File: src/rtl/fetch_unit_if.sv
// Bundle between the fetch unit (master) and its surroundings (slave): the
// instruction-memory req/gnt + rvalid port and the valid/ready port to decode.
interface fetch_unit_if;
    logic        imem_req;
    logic [31:0] imem_addr;
    logic        imem_gnt;
    logic        imem_rvalid;
    logic [31:0] imem_rdata;
    logic        inst_valid;
    logic [31:0] inst;
    logic [31:0] inst_pc;
    logic        inst_ready;

    modport master (
        output imem_req, imem_addr, inst_valid, inst, inst_pc,
        input  imem_gnt, imem_rvalid, imem_rdata, inst_ready
    );

    modport slave (
        input  imem_req, imem_addr, inst_valid, inst, inst_pc,
        output imem_gnt, imem_rvalid, imem_rdata, inst_ready
    );
endinterface

File: src/rtl/fetch_unit.sv
// Instruction fetch stage: issues word reads, buffers returned words with their PCs in a
// show-ahead prefetch FIFO, and flushes/redirects on control-flow changes from execute.
module fetch_unit #(
    parameter logic [31:0] RESET_PC   = 32'h0000_0000,
    parameter int          FIFO_DEPTH = 4
) (
    input  logic                clk,
    input  logic                rst,
    fetch_unit_if.master        bus,
    input  logic                redirect,
    input  logic [31:0]         redirect_pc,
    output logic                misalign_fault
);
    localparam int PTR_W = $clog2(FIFO_DEPTH);
    localparam int CNT_W = PTR_W + 1;
    localparam logic [CNT_W:0] DEPTH_LIM = (CNT_W + 1)'(FIFO_DEPTH);

    typedef enum logic {
        RUN   = 1'b0,
        FAULT = 1'b1
    } fetch_state_e;

    fetch_state_e     state;
    logic             started;
    logic [31:0]      fetchPc;
    logic [31:0]      respPc;
    logic [CNT_W-1:0] outstanding;
    logic [CNT_W-1:0] dropCnt;
    logic [CNT_W-1:0] occupancy;
    logic [PTR_W-1:0] wrPtr;
    logic [PTR_W-1:0] rdPtr;

    logic [31:0] memInst [FIFO_DEPTH];
    logic [31:0] memPc   [FIFO_DEPTH];

    logic             reqValid;
    logic             grant;
    logic             rsp;
    logic             push;
    logic             pop;
    logic [CNT_W:0]   credit;
    logic [CNT_W-1:0] outNext;
    logic [CNT_W-1:0] occNext;

    // Credit counts both buffered entries and requests still in flight, so every
    // granted response is guaranteed a FIFO slot when it returns.
    assign credit   = {1'b0, occupancy} + {1'b0, outstanding};
    assign reqValid = started && (state == RUN) && !redirect && (credit < DEPTH_LIM);
    assign grant    = reqValid && bus.imem_gnt;
    assign rsp      = bus.imem_rvalid;
    assign push     = rsp && (dropCnt == '0) && !redirect;
    assign pop      = bus.inst_valid && bus.inst_ready && !redirect;

    assign bus.imem_req   = reqValid;
    assign bus.imem_addr  = fetchPc;
    assign bus.inst_valid = (occupancy != '0);
    assign bus.inst       = bus.inst_valid ? memInst[rdPtr] : '0;
    assign bus.inst_pc    = bus.inst_valid ? memPc[rdPtr]   : '0;

    // NOTE: every variable written in an always_comb gets a default on the first line,
    // so no path leaves it unassigned and no latch is inferred.
    always_comb begin
        outNext = outstanding;
        if (grant && !rsp) begin
            outNext = outstanding + CNT_W'(1);
        end else if (!grant && rsp) begin
            outNext = outstanding - CNT_W'(1);
        end
    end

    always_comb begin
        occNext = occupancy;
        if (push && !pop) begin
            occNext = occupancy + CNT_W'(1);
        end else if (!push && pop) begin
            occNext = occupancy - CNT_W'(1);
        end
    end

    // NOTE: sequential state uses non-blocking assignments only, so every register
    // samples the pre-edge values of the others regardless of statement order.
    always_ff @(posedge clk or negedge rst) begin
        if (!rst) begin
            state          <= RUN;
            started        <= 1'b0;
            fetchPc        <= RESET_PC;
            respPc         <= RESET_PC;
            outstanding    <= '0;
            dropCnt        <= '0;
            occupancy      <= '0;
            wrPtr          <= '0;
            rdPtr          <= '0;
            misalign_fault <= 1'b0;
        end else begin
            started <= 1'b1;
            if (redirect) begin
                // No grant is possible this cycle, so outNext is exactly what is
                // still in flight after this cycle's response; all of it is stale.
                occupancy   <= '0;
                wrPtr       <= '0;
                rdPtr       <= '0;
                outstanding <= outNext;
                dropCnt     <= outNext;
                fetchPc     <= redirect_pc;
                respPc      <= redirect_pc;
                if (redirect_pc[1:0] == 2'b00) begin
                    state          <= RUN;
                    misalign_fault <= 1'b0;
                end else begin
                    state          <= FAULT;
                    misalign_fault <= 1'b1;
                end
            end else begin
                outstanding <= outNext;
                occupancy   <= occNext;
                if (grant) begin
                    fetchPc <= fetchPc + 32'd4;
                end
                if (rsp) begin
                    if (dropCnt != '0) begin
                        dropCnt <= dropCnt - CNT_W'(1);
                    end else begin
                        respPc <= respPc + 32'd4;
                    end
                end
                if (push) begin
                    wrPtr <= wrPtr + PTR_W'(1);
                end
                if (pop) begin
                    rdPtr <= rdPtr + PTR_W'(1);
                end
            end
        end
    end

    // NOTE: the FIFO storage has no reset; its contents are only observable through
    // inst_valid, which is reset, so resetting the array would only cost flops.
    always_ff @(posedge clk) begin
        if (push) begin
            memInst[wrPtr] <= bus.imem_rdata;
            memPc[wrPtr]   <= respPc;
        end
    end

    a_req_aligned: assert property (@(posedge clk) disable iff (!rst)
        bus.imem_req |-> (bus.imem_addr[1:0] == 2'b00));

    a_no_overflow: assert property (@(posedge clk) disable iff (!rst)
        push |-> ((occupancy < DEPTH_LIM[CNT_W-1:0]) || pop));

    a_rsp_expected: assert property (@(posedge clk) disable iff (!rst)
        rsp |-> (outstanding != '0));
endmodule

File: src/flat_wrapper.sv
// flat-port wrapper written by rule: the top's interface ports become plain ports
module fetch_unit_flat 
#(
    parameter logic [31:0] RESET_PC   = 32'h0000_0000,
    parameter int          FIFO_DEPTH = 4
)
  (clk, rst, redirect, redirect_pc, misalign_fault, bus_imem_req, bus_imem_addr, bus_inst_valid, bus_inst, bus_inst_pc, bus_imem_gnt, bus_imem_rvalid, bus_imem_rdata, bus_inst_ready);
  fetch_unit_if bus_i ();
  input  logic clk;
  input  logic rst;
  input  logic redirect;
  input  logic [31:0] redirect_pc;
  output logic misalign_fault;
  output wire logic [$bits(bus_i.imem_req)-1:0] bus_imem_req;
  output wire logic [$bits(bus_i.imem_addr)-1:0] bus_imem_addr;
  output wire logic [$bits(bus_i.inst_valid)-1:0] bus_inst_valid;
  output wire logic [$bits(bus_i.inst)-1:0] bus_inst;
  output wire logic [$bits(bus_i.inst_pc)-1:0] bus_inst_pc;
  input wire logic [$bits(bus_i.imem_gnt)-1:0] bus_imem_gnt;
  input wire logic [$bits(bus_i.imem_rvalid)-1:0] bus_imem_rvalid;
  input wire logic [$bits(bus_i.imem_rdata)-1:0] bus_imem_rdata;
  input wire logic [$bits(bus_i.inst_ready)-1:0] bus_inst_ready;
  assign bus_imem_req = bus_i.imem_req;
  assign bus_imem_addr = bus_i.imem_addr;
  assign bus_inst_valid = bus_i.inst_valid;
  assign bus_inst = bus_i.inst;
  assign bus_inst_pc = bus_i.inst_pc;
  assign bus_i.imem_gnt = bus_imem_gnt;
  assign bus_i.imem_rvalid = bus_imem_rvalid;
  assign bus_i.imem_rdata = bus_imem_rdata;
  assign bus_i.inst_ready = bus_inst_ready;
  fetch_unit #(.RESET_PC(RESET_PC), .FIFO_DEPTH(FIFO_DEPTH)) u_core (.clk(clk), .rst(rst), .bus(bus_i), .redirect(redirect), .redirect_pc(redirect_pc), .misalign_fault(misalign_fault));
endmodule
File: config.mk
export PLATFORM = ihp-sg13g2
export DESIGN_NAME = fetch_unit_flat
export DESIGN_NICKNAME = d
export VERILOG_FILES = /design/src/rtl/fetch_unit_if.sv /design/src/rtl/fetch_unit.sv /design/src/flat_wrapper.sv
export SDC_FILE = /design/constraint.sdc
export NUM_CORES = 1
export LEC_CHECK = 0
export ABC_AREA = 1
export BUFFER_PORTS_ARGS = -buffer_cell sg13g2_buf_2
export CAP_MARGIN = 20
export CORE_MARGIN = 20
export CORE_UTILIZATION = 59
export DETAILED_ROUTE_END_ITERATION = 8
export PLACE_DENSITY = 0.82
export SLEW_MARGIN = 25
export SYNTH_ARGS = -nofsm -noshare
export SYNTH_HDL_FRONTEND = slang
export SYNTH_SLANG_ARGS = --single-unit
File: constraint.sdc
create_clock -name clk -period 2.55 [get_ports clk]
set_clock_uncertainty 0.05 [all_clocks]
set_input_delay 0 -clock clk [delete_from_list [all_inputs] [get_ports clk]]
set_output_delay 0 -clock clk [all_outputs]
set_load 0.1 [all_outputs]
==> results of run 1 <==
## power breakdown
group | switching (mW) | internal, mW
registers | 0.549 | 9.28
clock network | 1.53 | 3.01
logic | 4.83 | 1.73
total | 6.91 | 14.0
## path summary, 6_finish.rpt
| check | from | to | slack [ns] | cells after the start |
|---|---|---|---|---|
| worst max-delay path | u_core.bus.imem_addr[3]$_DFFE_PN0P_ | u_core.bus.imem_addr[31]$_DFFE_PN0P_ | -0.06 | 20 |
| worst min-delay path | redirect_pc[1] | u_core.respPc[1]$_DFFE_PN0P_ | 0.19 | 4 |
| worst max register to register | u_core.bus.imem_addr[3]$_DFFE_PN0P_ | u_core.bus.imem_addr[31]$_DFFE_PN0P_ | -0.06 | 20 |
| worst min register to register | u_core.memInst[0][5]$_DFFE_PP_ | u_core.memInst[0][5]$_DFFE_PP_ | 0.24 | 2 |
| max in group asynchronous | rst | u_core.respPc[17]$_DFFE_PN0P_ | 1.46 | 5 |
| min in group asynchronous | rst | u_core.started$_DFF_PN0_ | 0.24 | 2 |
## kinds of logic (layout without fill, tap and decap cells)
group	Yosys count	in the layout
other	1	257
buffers and inverters	319	725
xor gates and xnor gates	22	22
AOI/OAI and AO/OA	582	582
and+or+nand+nor	657	657
DFF	333	333
## registers in the layout, indices dropped and copies added (netlist names), 3 cells and up
signal,count
u_core.memPc,128
u_core.memInst,128
u_core.occupancy,3
u_core.bus.imem_addr,31
u_core.outstanding,3
u_core.dropCnt,3
u_core.respPc,31
## metal layers
metal | global-route usage (%) | wire, um
Metal5 | 0 | 9
Metal3 | 17.2 | 25900
Metal2 | 27.5 | 31500
Metal4 | 0.188 | 2580
## synthesized netlist by cell type
cell type	n
nand2_2	8
nor3_1	3
nand2b_1	140
xnor2_1	17
a21oi_1	176
nand2_1	337
o21ai_1	363
and2_1	1
nor2b_2	2
nand3_1	111
nor2_2	4
dfrbpq_1	333
nor3_2	8
nor4_1	1
inv_2	1
and3_1	1
xor2_1	5
nand4_1	7
tiehi	1
buf_4	1
nor2_1	34
a22oi_1	43
buf_1	135
inv_1	182
## metrics by stage
step	instance area, sq um	cells	TNS [ns]	utilization [%]	hold WS, ns
after global routing	37200	2576	-0.744	76.2	0.175
after floorplan	31300	2170	-0.212	-	0.0470
after global placement	33400	2423	0	68.5	0.131
after CTS	37000	2552	0	75.8	0.164
final	37200	2576	-0.0960	76.2	0.186
after detailed placement	33400	2423	0	68.5	0.133
## placed cells by master, fill, tap and decap left out
master	instances
o21ai_1	363
xor2_1	5
a21oi_1	176
buf_16	48
and3_1	1
nand2b_1	140
nand4_1	7
nor4_2	1
and2_1	1
tiehi	257
nand2_1	335
nor3_2	8
nor2_2	4
buf_2	177
buf_1	232
nor3_1	3
xnor2_1	17
dlygate4sd3_1	71
buf_8	11
nand2_2	10
inv_2	1
inv_1	182
buf_4	3
dfrbpq_2	5
nand3_1	111
nor2_1	34
dfrbpq_1	328
nor2b_2	2
a22oi_1	43
## worst reg2reg max path: cells and delay by family (launching register included)
kind                      cells  stage delay (ns)
xor gates and xnor gates      1             0.16
DFF                           1             0.19
and+or+nand+nor              19             2.09
## final cells by class
class                           count  area [sq um]
Fill cell                        2051         11600
Inverter                          183           998
Tie cell                          257          1870
Clock buffer                       58          2410
Sequential cell                   333         16300
Timing Repair Buffer              484          4520
Multi-Input combinational cell   1261         11100
## repair_timing
item                                   in CTS  in global routing
gates resized for setup                     0                  2
hold buffers                               71                  0
setup buffers                               0                 24
endpoints found under the hold margin     200                  0
setup endpoints to repair                   0                 11
==> results.json, run 1 <==
{
  "status": "complete, but fails checks",
  "failed_checks": "negative setup slack",
  "area_delta_synth_final_pct": 26.6,
  "die-area_sq_um": 69300,
  "cts_tree": "built",
  "crit_arrival_ns": 2.75,
  "drtPass1Iterations": 5,
  "start_util_pct": 60.2,
  "drt.antenna.violating_nets": 0,
  "path_delay_family": "simple AND/OR/NAND/NOR gates",
  "cp_num_buf_inv": 0,
  "rsz0062_at_grt": "yes",
  "max_freq_mhz": 384,
  "io_buffers": 168,
  "syn-cell-area_sq_um": 29400,
  "antenna_found_initial": 0,
  "synth_comb_area_leader": "simple AND/OR/NAND/NOR gates",
  "drive_gt1_share_pct": 10.5,
  "synth_cell_types": 24,
  "die_h_um": 263,
  "power.total_mw": 20.9,
  "grt_pass1_vias": 14600,
  "path_cells": "nand2_2 -> nor2_2 -> nand2_2 -> nor2_2 -> nand2_2 -> nor2_2 -> nand2_2 -> nor2_2 -> nand4_1 -> nor2b_2 -> nand2_2 -> nor2b_2 -> nand4_1 -> nor3_2 -> nand4_1 -> nor3_2 -> nand4_1 -> xnor2_1 -> nand2_2 -> nand2_2",
  "grtUsageTotal_pct": 10.9,
  "hold_path_class": "input pin to flip-flop",
  "slew_violations": 0,
  "syn-mean-instance-area_sq_um": 15.4,
  "path_class": "flip-flop to flip-flop",
  "place.gp.congestion": 0.550,
  "syn_inst": 1914,
  "drcViolationCount": 0,
  "worst_slew_margin_rel_pct": 82.4,
  "viasPerCell": 5.73,
  "cp_common_cell": "nand2_2",
  "yosys-top-cells-area": "dfrbpq_1 (56%), o21ai_1 (11%), nand2_1 (8.3%)",
  "worstSetupEndpointType": "flip-flop",
  "wl_per_cell_um": 23.3,
  "synthSimpleGateAreaFrac_pct": 18.4,
  "drt_wl_total_um": 60000,
  "num_rows": 58,
  "tightest_slew_ns": 0.441,
  "io_pins": 169,
  "fin_crit_sh_pct": 102,
  "clk_pin_slew_worst_paths_ns": 0.03,
  "start_kind": "flip-flop",
  "finalNetCount": 2641,
  "core_area_sq_um": 48800,
  "setup_viol": 2,
  "num_vias": 14800,
  "die_w_um": 263,
  "max-clock-path-buffers": 3,
  "taps": 0,
  "drt_iter0_drc": 820,
  "grt-ovfl-total": 0,
  "ir_worst_vdd_uv": 20600,
  "ys_warn_count": 1,
  "h-tree-depth": 3,
  "cts_made_buffers": 51,
  "power.leakage_nw": 992,
  "power_density_nw_per_um2": 563,
  "grt_pass1_wl_um": 92900,
  "drv_fanout": 0,
  "hpwl_um": 43700,
  "synth_xor_area_share_pct": 1.09,
  "required_ns": 2.70,
  "synth-compound-area-share_pct": 18.2,
  "clock_sinks": 333,
  "cpPeakStageDelay_ns": 0.22,
  "cap_viol_max_count": 0,
  "finalWorstSetupSlack_ns": -0.0558,
  "synth_top_area_cell": "dfrbpq_1",
  "insertion_delay_ns": 0.32,
  "cts-root-buf": "buf_8",
  "path_max_fanout": 4,
  "grt_max_degree": 9,
  "pre_cts_ws_ns": 0.0302,
  "min_period_ns": 2.61,
  "synth_mux_area_share_pct": 0,
  "hold_viol_final": 0,
  "ys_seq_area_share_pct": 55.5,
  "yosys.area.top_type_share_pct": 55.5,
  "n_antenna_cell": 0,
  "slowest_stage": "nand4_1",
  "ys_seq_elements": 333
}
No activity file was read; power rests on OpenSTA's default activity.
==> run 2: changes to the inputs <==
--- a/config.mk
+++ b/config.mk
@@ -11,7 +11,9 @@
 export CORE_MARGIN = 20
 export CORE_UTILIZATION = 59
 export DETAILED_ROUTE_END_ITERATION = 8
+export GPL_ROUTABILITY_DRIVEN = 1
 export PLACE_DENSITY = 0.82
+export SKIP_CTS_REPAIR_TIMING = 1
 export SLEW_MARGIN = 25
 export SYNTH_ARGS = -nofsm -noshare
 export SYNTH_HDL_FRONTEND = slang
==> results.json, run 2 (synthesized netlist as in run 1, its figures left out) <==
{
  "power.leakage_nw": 978,
  "p_seq_share_pct": 46.8,
  "cpPeakStageDelay_ns": 0.20,
  "finalNetCount": 2671,
  "slowest_stage": "dfrbpq_1",
  "max-clock-path-buffers": 3,
  "seqCellArea_sq_um": 16300,
  "finalWorstSetupSlack_ns": -0.00855,
  "hold_viol_final": 0,
  "io_pins": 169,
  "nFillCells": 2053,
  "viasPerCell": 5.78,
  "reg_top3": "u_core.memInst (128), u_core.memPc (128)",
  "hold_path_class": "input pin to flip-flop",
  "grtUsageTotal_pct": 10.5,
  "ir_worst_vdd_uv": 20800,
  "clock_sinks": 333,
  "grt_pass1_wl_um": 89500,
  "reg2reg_from": "u_core.respPc[3]$_DFFE_PN0P_",
  "status": "complete, but fails checks",
  "worstSetupEndpointType": "flip-flop",
  "io_buffers": 168,
  "cts-root-buf": "buf_8",
  "drv_fanout": 0,
  "placed_cells": 2423,
  "cts_tree": "built",
  "hpwl_um": 43700,
  "path_max_fanout": 3,
  "die-area_sq_um": 69300,
  "insertion_delay_ns": 0.32,
  "num_rows": 58,
  "p_int_mw": 14.1,
  "drt.antenna.violating_nets": 0,
  "p_comb_share_pct": 31.7,
  "cts_made_buffers": 51,
  "drt_wl_total_um": 61100,
  "rsz0062_at_grt": "yes",
  "switching_share_pct": 33.1,
  "fin_crit_sh_pct": 100,
  "path_class": "flip-flop to flip-flop",
  "drcViolationCount": 0,
  "grt_max_degree": 9,
  "min_period_ns": 2.56,
  "cap_viol_max_count": 0,
  "place.gp.congestion": 0.550,
  "hold_start": "redirect_pc[1]",
  "slew_violations": 0,
  "switchingPower_mw": 6.97,
  "setup_tns_ns": -0.0146,
  "die_h_um": 263,
  "drt_iter0_drc": 911,
  "grt_pass1_vias": 14300,
  "setup_viol": 2,
  "h-tree-depth": 3,
  "multi_input_area_sq_um": 11100,
  "clk_pin_slew_worst_paths_ns": 0.03,
  "start_kind": "flip-flop",
  "num_vias": 15100,
  "n_antenna_cell": 0,
  "taps": 0,
  "wl_per_cell_um": 23.4,
  "clkPwrFrac_pct": 21.6,
  "drive_gt1_share_pct": 10.5,
  "pre_cts_ws_ns": 0.0302,
  "start_util_pct": 60.2,
  "crit_arrival_ns": 2.69,
  "worst_slew_margin_rel_pct": 82.0,
  "die_w_um": 263,
  "power_density_nw_per_um2": 562,
  "core_area_sq_um": 48800,
  "layout_common_cells": "o21ai_1 (363), nand2_1 (336), dfrbpq_1 (327)",
  "failed_checks": "negative setup slack",
  "critical_path.startpoint": "u_core.respPc[3]$_DFFE_PN0P_",
  "antenna_found_initial": 0,
  "final_cell_count_no_fill": 2606,
  "grt-ovfl-total": 0,
  "max_freq_mhz": 391,
  "cp_common_cell": "buf_1",
  "drtPass1Iterations": 5,
  "mostFrequentLayoutCell": "o21ai_1",
  "area_delta_synth_final_pct": 27.3,
  "required_ns": 2.69,
  "tightest_slew_ns": 0.452
}
## run 2: changes by cell type in the layout (fill, tap and decap cells not counted)
cell	delta
dlygate4sd3_1	-2
buf_1	+31
nand2_1	+1
buf_2	+1
dfrbpq_2	+1
nor2_2	+1
inv_1	-1
dfrbpq_1	-1
nand2_2	-1
inv_4	+1
nor2_1	-1
## run 2: power by group through the flow
stage / sequential (mW) / combinational [mW] / clock (mW)
global route: 9.95 / 7.15 / 4.73
detailed placement: 9.87 / 6.44 / 0
CTS: 9.82 / 6.48 / 4.55
floorplan: 9.89 / 4.76 / 0
global placement: 9.82 / 6.32 / 0
finish: 9.84 / 6.66 / 4.54
## run 2: cell type report
| type | instances | share of cell area (%) |
|---|---|---|
| Tie cell | 257 | 4.99 |
| Sequential cell | 333 | 43.6 |
| Timing Repair Buffer | 514 | 12.6 |
| Inverter | 183 | 2.68 |
| Multi-Input combinational cell | 1261 | 29.6 |
| Clock buffer | 58 | 6.45 |
## run 2: critical path: cells and delay by family, from the launching register on
| family | cells | cell delay, ns |
|---|---|---|
| simple gates | 2 | 0.13 |
| buf+inv | 26 | 1.87 |
| compound gates | 2 | 0.16 |
| flops | 1 | 0.20 |
## run 2: stage by stage
step           utilization, %  cell area, sq um  hold WS [ns]  power, mW
2_1_floorplan               -             31300        0.0470       14.7
3_3_place_gp             68.5             33400         0.131       16.1
3_5_place_dp             68.5             33400         0.133       16.3
4_1_cts                  73.4             35900        -0.215       20.9
5_1_grt                  76.6             37400         0.175       21.8
6_report                 76.6             37400         0.185       21.0
## run 2: path summary, 6_finish.rpt
check	to	slack [ns]	cells past startpoint
max	u_core.respPc[4]$_DFFE_PN0P_	-0.009	30
min	u_core.respPc[1]$_DFFE_PN0P_	0.18	4
max reg2reg	u_core.respPc[4]$_DFFE_PN0P_	-0.009	30
min reg2reg	u_core.memInst[0][5]$_DFFE_PP_	0.24	2
max in group asynchronous	u_core.respPc[17]$_DFFE_PN0P_	1.44	5
min in group asynchronous	u_core.dropCnt[1]$_DFFE_PN0P_	0.23	2
## run 2: routing by layer
| metal | up-vias | track usage, % | wire [um] |
|---|---|---|---|
| Metal3 | 531 | 17.1 | 26100 |
| Metal2 | 6829 | 25.8 | 32100 |
| Metal5 | - | 0 | 14 |
| Metal4 | 8 | 0.0439 | 2850 |
| Metal1 | 7691 | - | - |
==> run 3: changes to the inputs <==
--- a/config.mk
+++ b/config.mk
@@ -14,6 +14,7 @@
 export GPL_ROUTABILITY_DRIVEN = 1
 export PLACE_DENSITY = 0.82
 export SKIP_CTS_REPAIR_TIMING = 1
+export SKIP_LAST_GASP = 1
 export SLEW_MARGIN = 25
 export SYNTH_ARGS = -nofsm -noshare
 export SYNTH_HDL_FRONTEND = slang
==> results.json, run 3 (synthesized netlist as in run 1, its figures left out) <==
{
  "cp_common_cell": "buf_1",
  "clock_sinks": 333,
  "reg_top3": "u_core.memInst (128), u_core.memPc (128)",
  "grt_pass1_vias": 14300,
  "die_w_um": 263,
  "die_h_um": 263,
  "tightest_slew_ns": 0.452,
  "max-clock-path-buffers": 3,
  "post-route-util_pct": 76.6,
  "max_freq_mhz": 390,
  "cts_tree": "built",
  "path_class": "flip-flop to flip-flop",
  "drcViolationCount": 0,
  "antenna_found_initial": 0,
  "hpwl_um": 43700,
  "place.gp.congestion": 0.550,
  "start_kind": "flip-flop",
  "drtPass1Iterations": 4,
  "num_vias": 15100,
  "h-tree-depth": 3,
  "cap_viol_max_count": 0,
  "cts_made_buffers": 51,
  "worst_slew_margin_rel_pct": 82.0,
  "worstSetupEndpointType": "flip-flop",
  "nFillCells": 2053,
  "grt_max_degree": 9,
  "mostFrequentLayoutCell": "o21ai_1",
  "setup_viol": 2,
  "fin_crit_sh_pct": 101,
  "clk_pin_slew_worst_paths_ns": 0.03,
  "hold_viol_final": 0,
  "core_area_sq_um": 48800,
  "setup_tns_ns": -0.0214,
  "finalNetCount": 2671,
  "power.total_mw": 21.0,
  "n_antenna_cell": 0,
  "hold_ws_ns": 0.185,
  "io_buffers": 168,
  "hold_path_class": "input pin to flip-flop",
  "design_area_sq_um": 37400,
  "cts-root-buf": "buf_8",
  "rsz0062_at_grt": "yes",
  "slowest_stage": "dfrbpq_1",
  "insertion_delay_ns": 0.32,
  "ir_worst_vdd_uv": 20800,
  "drv_fanout": 0,
  "failed_checks": "negative setup slack",
  "grt-ovfl-total": 0,
  "die-area_sq_um": 69300,
  "finalWorstSetupSlack_ns": -0.0136,
  "placed_cell_area_sq_um": 33400,
  "drive_gt1_share_pct": 10.5,
  "start_util_pct": 60.2,
  "power_density_nw_per_um2": 562,
  "num_rows": 58,
  "seqCellArea_sq_um": 16300,
  "area_delta_synth_final_pct": 27.3,
  "taps": 0,
  "drt_wl_total_um": 61100,
  "io_pins": 169,
  "status": "complete, but fails checks",
  "required_ns": 2.69,
  "layout_common_cells": "o21ai_1 (363), nand2_1 (336), dfrbpq_1 (327)",
  "crit_arrival_ns": 2.71,
  "wl_per_cell_um": 23.4,
  "grtUsageTotal_pct": 10.5,
  "viasPerCell": 5.78,
  "slew_violations": 0,
  "drt.antenna.violating_nets": 0,
  "min_period_ns": 2.56,
  "grt_pass1_wl_um": 89500,
  "cpPeakStageDelay_ns": 0.20,
  "power.leakage_nw": 978,
  "path_max_fanout": 3,
  "drt_iter0_drc": 910,
  "multi_input_area_sq_um": 11100
}
## run 3: per-layer routing
layer	share of wire (%)	vias up	routed length (um)	track usage (%)
Metal2	53	6837	32100	25.8
Metal4	4.6	8	2820	0.0439
Metal3	43	526	26100	17.1
Metal1	-	7692	-	-
Metal5	0.023	-	14	0
## run 3: power breakdown
group | switching, mW | internal, mW | total (mW)
logic | 4.89 | 1.77 | 6.66
registers | 0.552 | 9.29 | 9.84
clock network | 1.53 | 3.01 | 4.54
## run 3: cell type report
| class | instances | area share [%] |
|---|---|---|
| repair buffers | 514 | 12.6 |
| inverters | 183 | 2.68 |
| tie cells | 257 | 4.99 |
| multi-input cells | 1261 | 29.6 |
| flip-flops and latches | 333 | 43.6 |
| clock buffers | 58 | 6.45 |
## run 3: final timing paths
| path | endpoint | from | slack (ns) | cells after the start |
|---|---|---|---|---|
| setup / recovery | u_core.respPc[5]$_DFFE_PN0P_ | u_core.respPc[3]$_DFFE_PN0P_ | -0.01 | 30 |
| hold / removal | u_core.respPc[1]$_DFFE_PN0P_ | redirect_pc[1] | 0.18 | 4 |
| setup reg to reg | u_core.respPc[5]$_DFFE_PN0P_ | u_core.respPc[3]$_DFFE_PN0P_ | -0.01 | 30 |
| hold reg to reg | u_core.memPc[0][16]$_DFFE_PP_ | u_core.memPc[0][16]$_DFFE_PP_ | 0.24 | 2 |
| max in group asynchronous | u_core.respPc[17]$_DFFE_PN0P_ | rst | 1.45 | 5 |
| min in group asynchronous | u_core.dropCnt[1]$_DFFE_PN0P_ | rst | 0.23 | 2 |
## run 3: critical path, delay by kind of cell (launching register included)
family / cells / cell delay, ns
flops: 1 / 0.20
buf+inv: 26 / 1.85
compound gates: 2 / 0.18
simple gates: 2 / 0.16
## run 3: metrics by stage
stage	worst slack, ns	instances
2_1_floorplan	-0.134	2170
4_1_cts	0.0159	2481
3_3_place_gp	0.164	2423
3_5_place_dp	0.0302	2423
6_report	-0.0136	2606
5_1_grt	-0.152	2606
